<file path="src/rtl/parser_event_monitor.sv">
// parser_event_monitor
//   Observation block for the ITCH parser debug path. Each decoder channel's
//   internal-valid pulse is timestamped into a per-channel pending slot. A
//   round-robin arbiter moves one slot per cycle into a first-word-fall-through
//   record FIFO that is drained by a valid/ready stream. Saturating per-channel
//   event counters and a drop counter summarise decoder activity.
//
//   Optional build macro: MON_REF_FILTER_EN adds filter_en_i / filter_ref_i.
//   With filter_en_i=1, only events whose order_ref equals filter_ref_i are
//   captured and counted. Non-matching events are ignored silently.
//
// Ports
//   clk_i, rst_ni         clock, asynchronous active-low reset
//   mon_en_i              capture enable; the drain path runs regardless
//   clr_i                 synchronous clear of counters and timestamp
//   ch_valid_i            per-channel event pulse
//   ch_order_ref_i        per-channel order_ref, channel i at [i*REF_W +: REF_W]
//   out_valid_o/ready_i   record stream handshake
//   out_ch_o/ref_o/ts_o   head record fields (zero while the FIFO is empty)
//   evt_count_o           per-channel counters, channel i at [i*CNT_W +: CNT_W]
//   drop_count_o          events lost to pending-slot collisions
//   fifo_level_o          record FIFO occupancy

// One pending slot plus its event counter.
module parser_event_monitor_slot #(
  parameter int REF_W = 64,
  parameter int TS_W  = 32,
  parameter int CNT_W = 32
) (
  input  logic             clk_i,
  input  logic             rst_ni,
  input  logic             clr_i,
  input  logic             cap_i,
  input  logic             gnt_i,
  input  logic [REF_W-1:0] ref_i,
  input  logic [TS_W-1:0]  ts_i,
  output logic             vld_o,
  output logic [REF_W-1:0] ref_o,
  output logic [TS_W-1:0]  ts_o,
  output logic             drop_o,
  output logic [CNT_W-1:0] cnt_o
);
  logic             vld_q;
  logic [REF_W-1:0] ref_q;
  logic [TS_W-1:0]  ts_q;
  logic [CNT_W-1:0] cnt_q;

  // A slot that is being granted this cycle can take a new event at once.
  assign drop_o = cap_i & vld_q & ~gnt_i;

  always_ff @(posedge clk_i or negedge rst_ni) begin
    if (!rst_ni) begin
      vld_q <= 1'b0;
      ref_q <= '0;
      ts_q  <= '0;
      cnt_q <= '0;
    end else begin
      if (cap_i && (!vld_q || gnt_i)) begin
        vld_q <= 1'b1;
        ref_q <= ref_i;
        ts_q  <= ts_i;
      end else if (gnt_i) begin
        vld_q <= 1'b0;
      end
      if (clr_i)                       cnt_q <= '0;
      else if (cap_i && (cnt_q != '1)) cnt_q <= cnt_q + 1'b1;
    end
  end

  assign vld_o = vld_q;
  assign ref_o = ref_q;
  assign ts_o  = ts_q;
  assign cnt_o = cnt_q;
endmodule

module parser_event_monitor #(
  parameter int NUM_CH     = 6,
  parameter int REF_W      = 64,
  parameter int TS_W       = 32,
  parameter int CNT_W      = 32,
  parameter int FIFO_DEPTH = 16
) (
  input  logic                          clk_i,
  input  logic                          rst_ni,
  input  logic                          mon_en_i,
  input  logic                          clr_i,
  input  logic [NUM_CH-1:0]             ch_valid_i,
  input  logic [NUM_CH*REF_W-1:0]       ch_order_ref_i,
`ifdef MON_REF_FILTER_EN
  input  logic                          filter_en_i,
  input  logic [REF_W-1:0]              filter_ref_i,
`endif
  output logic                          out_valid_o,
  input  logic                          out_ready_i,
  output logic [$clog2(NUM_CH)-1:0]     out_ch_o,
  output logic [REF_W-1:0]              out_ref_o,
  output logic [TS_W-1:0]               out_ts_o,
  output logic [NUM_CH*CNT_W-1:0]       evt_count_o,
  output logic [CNT_W-1:0]              drop_count_o,
  output logic [$clog2(FIFO_DEPTH):0]   fifo_level_o
);
  localparam int CH_W  = $clog2(NUM_CH);
  localparam int AW    = $clog2(FIFO_DEPTH);
  localparam int LVL_W = AW + 1;
  localparam int DN_W  = $clog2(NUM_CH + 1);

  typedef struct packed {
    logic [CH_W-1:0]  ch;
    logic [REF_W-1:0] oref;
    logic [TS_W-1:0]  ts;
  } rec_t;

  logic [TS_W-1:0]              ts_q;
  logic [CH_W-1:0]              rr_q;
  logic [CNT_W-1:0]             drop_q;
  logic [NUM_CH-1:0]            ref_ok, cap, gnt, drop, slot_vld;
  logic [NUM_CH-1:0][REF_W-1:0] slot_ref;
  logic [NUM_CH-1:0][TS_W-1:0]  slot_ts;
  logic [NUM_CH-1:0][CNT_W-1:0] cnt;

  rec_t             mem_q [FIFO_DEPTH];
  logic [AW:0]      wr_q, rd_q;
  logic [LVL_W-1:0] lvl;
  logic             full, push, pop;
  rec_t             push_rec, head;

  // ---------------- capture qualification ----------------
`ifdef MON_REF_FILTER_EN
  for (genvar i = 0; i < NUM_CH; i++) begin : g_filt
    assign ref_ok[i] = !filter_en_i || (ch_order_ref_i[i*REF_W +: REF_W] == filter_ref_i);
  end
`else
  assign ref_ok = '1;
`endif

  assign cap = {NUM_CH{mon_en_i}} & ch_valid_i & ref_ok;

  // ---------------- per-channel slots ----------------
  for (genvar i = 0; i < NUM_CH; i++) begin : g_ch
    parser_event_monitor_slot #(.REF_W(REF_W), .TS_W(TS_W), .CNT_W(CNT_W)) u_slot (
      .clk_i  (clk_i),
      .rst_ni (rst_ni),
      .clr_i  (clr_i),
      .cap_i  (cap[i]),
      .gnt_i  (gnt[i]),
      .ref_i  (ch_order_ref_i[i*REF_W +: REF_W]),
      .ts_i   (ts_q),
      .vld_o  (slot_vld[i]),
      .ref_o  (slot_ref[i]),
      .ts_o   (slot_ts[i]),
      .drop_o (drop[i]),
      .cnt_o  (cnt[i])
    );
  end

  assign evt_count_o = cnt;

  // ---------------- round-robin arbiter ----------------
  function automatic logic [CH_W-1:0] wrap_idx(input logic [CH_W-1:0] base, input int k);
    int s;
    s = int'(base) + k;
    if (s >= NUM_CH) s -= NUM_CH;
    return s[CH_W-1:0];
  endfunction

  logic            gnt_any, gnt_en;
  logic [CH_W-1:0] gnt_idx, cand;

  // Search starts just past the last winner so every channel gets a turn.
  always_comb begin
    gnt_any = 1'b0;
    gnt_idx = '0;
    cand    = '0;
    for (int k = 1; k <= NUM_CH; k++) begin
      cand = wrap_idx(rr_q, k);
      if (!gnt_any && slot_vld[cand]) begin
        gnt_any = 1'b1;
        gnt_idx = cand;
      end
    end
  end

  // A full FIFO can still accept a record in a cycle that frees its head.
  assign gnt_en = gnt_any & (~full | pop);

  for (genvar i = 0; i < NUM_CH; i++) begin : g_gnt
    assign gnt[i] = gnt_en & (gnt_idx == CH_W'(i));
  end

  // ---------------- drop accounting ----------------
  logic [DN_W-1:0]  drop_n;
  logic [CNT_W:0]   drop_sum;

  always_comb begin
    drop_n = '0;
    for (int i = 0; i < NUM_CH; i++) drop_n = drop_n + DN_W'(drop[i]);
    drop_sum = {1'b0, drop_q} + (CNT_W+1)'(drop_n);
  end

  // ---------------- timestamp, pointer, drop counter ----------------
  always_ff @(posedge clk_i or negedge rst_ni) begin
    if (!rst_ni) begin
      ts_q   <= '0;
      rr_q   <= CH_W'(NUM_CH - 1);
      drop_q <= '0;
    end else begin
      ts_q <= clr_i ? '0 : ts_q + 1'b1;
      if (gnt_en) rr_q <= gnt_idx;
      if (clr_i)              drop_q <= '0;
      else if (drop_sum[CNT_W]) drop_q <= '1;
      else                    drop_q <= drop_sum[CNT_W-1:0];
    end
  end

  assign drop_count_o = drop_q;

  // ---------------- record FIFO ----------------
  assign lvl  = wr_q - rd_q;
  assign full = (lvl == LVL_W'(FIFO_DEPTH));
  assign pop  = out_valid_o & out_ready_i;
  assign push = gnt_en;

  assign push_rec.ch   = gnt_idx;
  assign push_rec.oref = slot_ref[gnt_idx];
  assign push_rec.ts   = slot_ts[gnt_idx];

  // Storage is left unreset; the outputs are masked while the FIFO is empty.
  always_ff @(posedge clk_i) begin
    if (push) mem_q[wr_q[AW-1:0]] <= push_rec;
  end

  always_ff @(posedge clk_i or negedge rst_ni) begin
    if (!rst_ni) begin
      wr_q <= '0;
      rd_q <= '0;
    end else begin
      if (push) wr_q <= wr_q + 1'b1;
      if (pop)  rd_q <= rd_q + 1'b1;
    end
  end

  assign head         = mem_q[rd_q[AW-1:0]];
  assign out_valid_o  = (lvl != '0);
  assign out_ch_o     = out_valid_o ? head.ch   : '0;
  assign out_ref_o    = out_valid_o ? head.oref : '0;
  assign out_ts_o     = out_valid_o ? head.ts   : '0;
  assign fifo_level_o = lvl;
endmodule

</file>
<file path="config.mk">
export PLATFORM = ihp-sg13g2
export DESIGN_NAME = parser_event_monitor
export DESIGN_NICKNAME = d
export VERILOG_FILES = /design/src/rtl/parser_event_monitor.sv
export SDC_FILE = /design/constraint.sdc
export NUM_CORES = 2
export LEC_CHECK = 0
export BUFFER_PORTS_ARGS = -buffer_cell sg13g2_buf_1
export CORE_UTILIZATION = 45
export DETAILED_ROUTE_END_ITERATION = 8
export MAX_ROUTING_LAYER = Metal4
export PLACE_DENSITY = 0.64
export SLEW_MARGIN = 25
export SYNTH_ARGS = -nofsm -noshare
export SYNTH_HDL_FRONTEND = slang
export SYNTH_SLANG_ARGS = --single-unit
</file>
<file path="constraint.sdc">
create_clock -name clk_i -period 3.4 [get_ports clk_i]
set_input_delay 0.68 -clock clk_i [delete_from_list [all_inputs] [get_ports clk_i]]
set_output_delay 0.68 -clock clk_i [all_outputs]
set_load 0.005 [all_outputs]
</file>
# Yosys cells after proc, flatten, opt, wreduce, memory -nomap -nowiden
# Memory sizes are Yosys's and may differ from the RTL's.
# Cells that the tools add are included.
[op_classes] n_addsub=28 mul=0 div_mod_pow=0 magnitude_cmp=13 n_eq_ne=12 shift=0 n_mux=66 bitwise=29 n_reduce_logical=48
[ops] cell="$mux W32" n=17
[ops] cell="$add A32 B1 Y32 const B" n=7
[ops] cell="$bmux W64 S3" n=1
[ops] cell="$ne A32 B32 Y1 const B" n=6
[ops] cell="$mux W64" n=2
[ops] cell="$bmux W32 S3" n=1
[ops] cell="$mux W3" n=13
[ops] cell="$add A32 B3 Y33" n=1
[ops] cell="$lt A3 B4 Y1 const B" n=7
[ops] cell="$mux W1" n=26
[ops] cell="$ge A4 B3 Y1 const B" n=6
[ops] cell="$reduce_bool A2 Y1" n=12
[ops] cell="$and A1 B1 Y1" n=20
[ops] cell="$bmux W1 S3" n=6
[ops] cell="$sub A3 B3 Y3 const B" n=6
[ops] cell="$logic_and A1 B1 Y1" n=17
[ops] cell="$add A3 B3 Y4 const B" n=3
[ops] cell="$logic_not A1 Y1" n=11
[ops] cell="$add A5 B1 Y5 const B" n=2
[ops] cell="$add A3 B1 Y3" n=3
[ops] cell="$add A3 B2 Y4 const B" n=2
[ops] cell="$not A1 Y1" n=7
[ops] cell="$and A6 B6 Y6" n=1
[ops] cell="$eq A3 B2 Y1 const B" n=2
[ops] cell="11 further kinds" n=17
[totals] ff_bits=851 latchBits=0 ram_bits=1584 romBits=0 inputBits=395 output_inout_bits=329 elab_cells=226 n_memories=1
[memory_table] name="mem_q" depth=16 width=99 rd=1 rd_clocked_by_memory_dff=0 wr=1 line_no="121" rtl="rec_t mem_q [FIFO_DEPTH];"

# Depth between registers and ports, before layout
[logic_depth] word_depth=33 mapped_depth=27 mapped_depth_nobuf=15

# Hierarchy
# From an unflattened synthesis, not the netlist that was laid out.
[unflattened] hier_cells=11453 hier_area_um2=250351.3
[modules_own_cells] module="parser_event_monitor" instances=1 cells_each=8909 area_per_inst_um2=190334.6 seq_area_each_um2=81370.4
[modules_own_cells] module="parser_event_monitor_slot" instances=6 cells_each=424 area_per_inst_um2=10002.8 seq_area_each_um2=6319.6

# Least setup slack after synthesis
# Ideal clock, no wire load.
[synth_path] path_kind="register -> register" from="reg rr_q[0]" to="reg drop_q[11] (netlist: drop_count_o[11])" setup_ps=128 arrival_ps=2709 required_time_ps=3272 slack_ps=563 stages_incl_launch_ff=27 path_buffers=11 synth_period_minus_slack_ps=2837 path_cell_list="dfrbpq_1 -> buf_16 -> mux4_1 -> mux2_1 -> buf_4 -> or2_1 -> buf_4 -> nor2_2 -> a21o_1 -> buf_4 -> o21ai_1 -> buf_2 -> mux2_1 -> nand4_1 -> buf_4 -> or3_1 -> nand3_1 -> buf_8 -> o21ai_1 -> a221oi_1 -> buf_2 -> and2_2 -> buf_16 -> nand2_2 -> buf_4 -> buf_16 -> a21oi_2"
[synth_between] elab_chain_len=33 word_cells_on_any_way=91 classes_between="18 x add/sub; 6 x order compare; 5 x eq/ne; 32 x mux; 19 x bitwise; 11 x reduce/logical"
[synth_rtl] item="start, declared" line_no="114" rtl="logic [CH_W-1:0] rr_q;"
[synth_rtl] item="start signal, assigned" line_no="204" rtl="rr_q <= CH_W'(NUM_CH - 1);"
[synth_rtl] item="start signal, assigned" line_no="208" rtl="if (gnt_en) rr_q <= gnt_idx;"
[synth_rtl] item="$add A3 B1 Y4" line_no="161" rtl="s = int'(base) + k;"
[synth_rtl] item="$ge A4 B3 Y1 / $sub A3 B3 Y3 (equally long branches)" line_no="162" rtl="if (s >= NUM_CH) s -= NUM_CH;"
[synth_rtl] item="$mux W3" line_no="162"
[synth_rtl] item="$bmux W1 S3" line_no="176" rtl="if (!gnt_any && slot_vld[cand]) begin"
[synth_rtl] item="$mux W1 (not written as such)" line_no="176"
[synth_rtl] item="$mux W1" line_no="176"
[synth_rtl] item="$logic_not A1 Y1" line_no="176"
[synth_rtl] item="$logic_and A1 B1 Y1" line_no="176"
[synth_rtl] item="[... 16 more ...]"
[synth_rtl] item="$and A1 B1 Y1" line_no="49" rtl="assign drop_o = cap_i & vld_q & ~gnt_i;"
[synth_rtl] item="$add A1 B1 Y2" line_no="196" rtl="for (int i = 0; i < NUM_CH; i++) drop_n = drop_n + DN_W'(drop[i]);"
[synth_rtl] item="$add A2 B1 Y3" line_no="196"
[synth_rtl] item="$add A3 B1 Y3 (2 in a row)" line_no="196"
[synth_rtl] item="$add A3 B1 Y3 (*)" line_no="196"
[synth_rtl] item="$add A32 B3 Y33 (*)" line_no="197" rtl="drop_sum = {1'b0, drop_q} + (CNT_W+1)'(drop_n);"
[synth_rtl] item="$mux W32 (*)" line_no="210" rtl="else if (drop_sum[CNT_W]) drop_q <= '1;"
[synth_rtl] item="$mux W32 (*)" line_no="209" rtl="if (clr_i) drop_q <= '0;"
[synth_rtl] item="end signal, assigned" line_no="211" rtl="else drop_q <= drop_sum[CNT_W-1:0];"
[synth_rtl] item="end, declared" line_no="115" rtl="logic [CNT_W-1:0] drop_q;"
# Every way passes the cells marked *; elsewhere a longest branch is shown, timed or not. The select of a mux whose other input is x is not followed.
# A chain may end at the register's enable or synchronous reset.

# Worst setup path in the final report
[layout_path] from="reg rr_q[0]" to="reg drop_q[28] (netlist: drop_count_o[28])"
# Same word-level chain as after synthesis.

==> results list <==
* Failing checks: max-fanout violations
* H-tree depth reported by CTS: 6
- Setup slack closes at 142 ps.
- Pin count of the biggest net entering global routing: 17
- STA classifies the critical path endpoint as a register.
- The run finished, with violations left.
- The first global-routing pass estimated 649 mm of wire.
- For this block, the initial DRC count from the detailed router was about 2,900.
- Number of global-route vias before repair: 77,200
- The number of antenna violations at the first check in global routing came to 6.
- In this run the static leakage power is 15,000 nW.
- With fillers left out, the area of the finished cells amounts to 244,000 um^2.
* Area of the multi-input gates: between 70,000 and 80,000 um^2
- Worst vdd rail ir drop: approximately 0.012 V
* Initial cell density of the core: 45.2%
* Max Slew Vio Count: 0
- Relative to the synthesized area, the layout overhead comes to 18.8%.
* Startpoint type of the worst setup path: register
- Clock latency on the worst-skew pair, taken at its later pin, is approximately 480 ps.
* Storage element area: approximately 120,000 um^2
* CTS clock-pin slew for the worst setup and hold paths: ~30 ps
* Final count of hold timing violations: 0
* Fraction of layout instances using a drive strength above 1: 7.78%
* Max-Cap Viols: 0
- Dividing the detail-routed wire length by the instance count gives 40.9 um.
* Total DRC errors in the routed layout: 0
- The tree is rooted in a sg13g2_buf_16.
- Iteration count of the initial detailed-routing pass: 5
- Std cell rows: between 150 and 200
- The detailed router put a total of 214 mm of wire on Metal2.
* Final Util: 53.7%
- After detailed routing, the Metal3 layer carries 231 mm of wire.
- Clock tree synthesis inserted a total of 386 buffers.
* Routed Metal4 length: 5.17 mm
* Routability congestion estimate: 0.786
- Worst Tran Pin Value: approximately 740 ps
- Using the TritonRoute via totals, the vias-per-cell ratio works out to 6.25.
- The clock drives approximately 2,400 sinks.
- In this run the cell area of the synthesized design comes to 205,000 um^2.
- Input and output buffers added on the ports amount to 723.
- The clock passes through at most 4 buffers.
* Slew headroom: ~70%
- Non-Filler Instances: 11,000
- Global routing used around 15% of the available tracks across all layers.
- For this run, the number of Yosys warnings is 1.
- Across the placement rows, the number of tap cells is 0.
* Part of the Yosys area used for sequential elements: 58.1%
- Cell count after placement: 10,600
* Area fraction of the dominant cell type after synthesis: 58.1%
- After layout, the worst path uses 95.8% of the clock period.
* Cell type with the highest aggregate area in the netlist: sg13g2_dfrbpq_1
* Commonest cells post-synth: 2,435 x sg13g2_dfrbpq_1, 2,081 x sg13g2_mux2_1, 768 x sg13g2_buf_1
* Required time of the critical path: between 3000 and 4000 ps
- In this run the cell area measured after placement is 225,000 um^2.
- Top Ports: 724
* Primary flip-flop cell chosen by synthesis mapping: sg13g2_dfrbpq_1
- Yosys attributes the largest share of cell area to sg13g2_dfrbpq_1 58%, sg13g2_mux2_1 18%, sg13g2_mux4_1 11%.
* Drt total wl: between 400 and 500 mm
- From left edge to right edge, the die measures 710 um.
- Mean instance size in the synthesized netlist: 25.8 um^2
* Most frequent cell after synthesis: sg13g2_dfrbpq_1
- Leftover overflow at the end of global routing: 0
- Placeable core area: ~450,000 um^2
- CP max FO: 7
- In this run, distinct cell masters in the synthesized netlist total between 40 and 50.
- TritonCTS built the clock tree.
- The floorplan step defined a die boundary enclosing 505,000 um^2.
- Summing over every cut layer, the via total after detailed routing is 68,900.
* Achievable frequency: 0.307 GHz
- Vert. Die Dim: between 700 and 800 um
- Worst endpoint data arrival time: 3580 ps
* Worst min-delay path class: register to register
* R2R Setup Slk: 140 ps
- Setup violations remaining at the end of the flow were counted as 0.
* Setup Skew: 21.1 ps
* Post-Place Setup Slack: -204 ps
* HPWL after DPL: 351 mm
- In this run the remaining antenna-violating nets after routing total 0.
* Flops & latches, synth: 2,435
* Crit path kind: register to register
- Setup repair after global routing could not meet its margin everywhere.
- For this run, the post-layout net count is roughly 11,000.
- Power density cells: about 540 nW/um^2
- Pins over their fanout limit: 1
- Counting I/O delays and the setup requirement, the final critical path takes 3260 ps.
- After technology mapping, the gate count stands at 7,968.
- Fillcell total: 22,800
- Hold is met by 280 ps.
[cell type report]
cell class | count | share of cell area, %
Sequential cell | 2435 | 48.9
Multi-Input combinational cell | 4552 | 32.0
Antenna cell | 4 | 0.00893
Tie cell | 1584 | 4.71
Clock inverter | 2 | 0.00669
Clock buffer | 401 | 7.46
Timing Repair Buffer | 1983 | 6.77
Inverter | 64 | 0.147
[state kept, by name (all words and copies together), names as in the netlist]
register and flops:
drop_count_o 32, g_ch.u_slot.cnt_o 192, g_ch.u_slot.ref_o 384, g_ch.u_slot.ts_o 192, g_ch.u_slot.vld_o 6, mem_q 1584, rd_q 5, rr_q 3
ts_q 32, wr_q 5
[cell usage in the layout (no fill, tap or decap), types with 241 or more instances in the layout]
cell type	instances
sg13g2_dfrbpq_1	2429
sg13g2_mux2_1	2080
sg13g2_buf_1	1592
sg13g2_tiehi	1584
sg13g2_mux4_1	584
sg13g2_nand2_1	412
sg13g2_buf_16	404
sg13g2_o21ai_1	303
sg13g2_nor2_1	297
sg13g2_buf_2	241
[worst paths after layout]
path                                  startpoint                              endpoint  cells past startpoint
max                          rr_q[0]$_DFFE_PN1P_            drop_count_o[28]$_DFF_PN0_                     20
min                        mem_q[5][4]$_DFFE_PP_                 mem_q[5][4]$_DFFE_PP_                      2
max reg2reg                  rr_q[0]$_DFFE_PN1P_            drop_count_o[28]$_DFF_PN0_                     20
min reg2reg                mem_q[5][4]$_DFFE_PP_                 mem_q[5][4]$_DFFE_PP_                      2
max in group asynchronous                 rst_ni   g_ch[1].u_slot.ref_o[9]$_DFFE_PN0P_                      5
min in group asynchronous                 rst_ni  g_ch[2].u_slot.cnt_o[30]$_DFFE_PN0P_                      2
[worst max-delay path, cell delays in order (launching register included)]
cell and delay, ps:
sg13g2_dfrbpq_2 240, sg13g2_buf_2 150, sg13g2_buf_2 130, sg13g2_nand3b_1 110, sg13g2_a21oi_1 140, sg13g2_or3_1 130, sg13g2_a221oi_1 90, sg13g2_or3_2 230
sg13g2_buf_8 100, sg13g2_mux2_1 170, sg13g2_nand3b_1 90, sg13g2_nand4_1 210, sg13g2_or3_1 210, sg13g2_nand3_1 90, sg13g2_o21ai_1 90, sg13g2_a221oi_1 240
sg13g2_buf_4 180, sg13g2_and2_2 150, sg13g2_buf_2 120, sg13g2_nand3_1 80, sg13g2_a221oi_1 160
[routing by layer]
layer	track usage [%]	share of wire [%]	vias to the layer above
Metal5	-	0	-
Metal2	23.7	47	32700
Metal4	0.0854	1.1	0
Metal3	21.0	51	722
Metal1	-	-	35500
[logic make-up after synthesis]
kind of cell / synth area share, %
mux: 29.2
flops: 58.1
simple gates: 4.98
buf+inv: 3.88
compound gates: 2.04
xor+xnor: 1.75
other cells: 0.00354
[stage by stage]
step	TNS, ps	power (W)
detailed placement	-5250	0.106
floorplan	0	0.0899
global route	-92.1	0.138
global placement	-2710	0.105
finish	0	0.132
CTS	0	0.132
[timing repair]
item                       4_1_cts  5_1_grt
hold buffers                     0        0
pin swaps                        4       15
setup endpoints to repair      131      111
setup buffers                    5       19
cloned                           0        0
resized for setup               80       70
[power breakdown]
group	internal [W]	switching [W]
logic	0.0248	0.0244
registers	0.0530	0.00353
clock network	0.0172	0.00888
No activity file was read; power rests on OpenSTA's default activity.
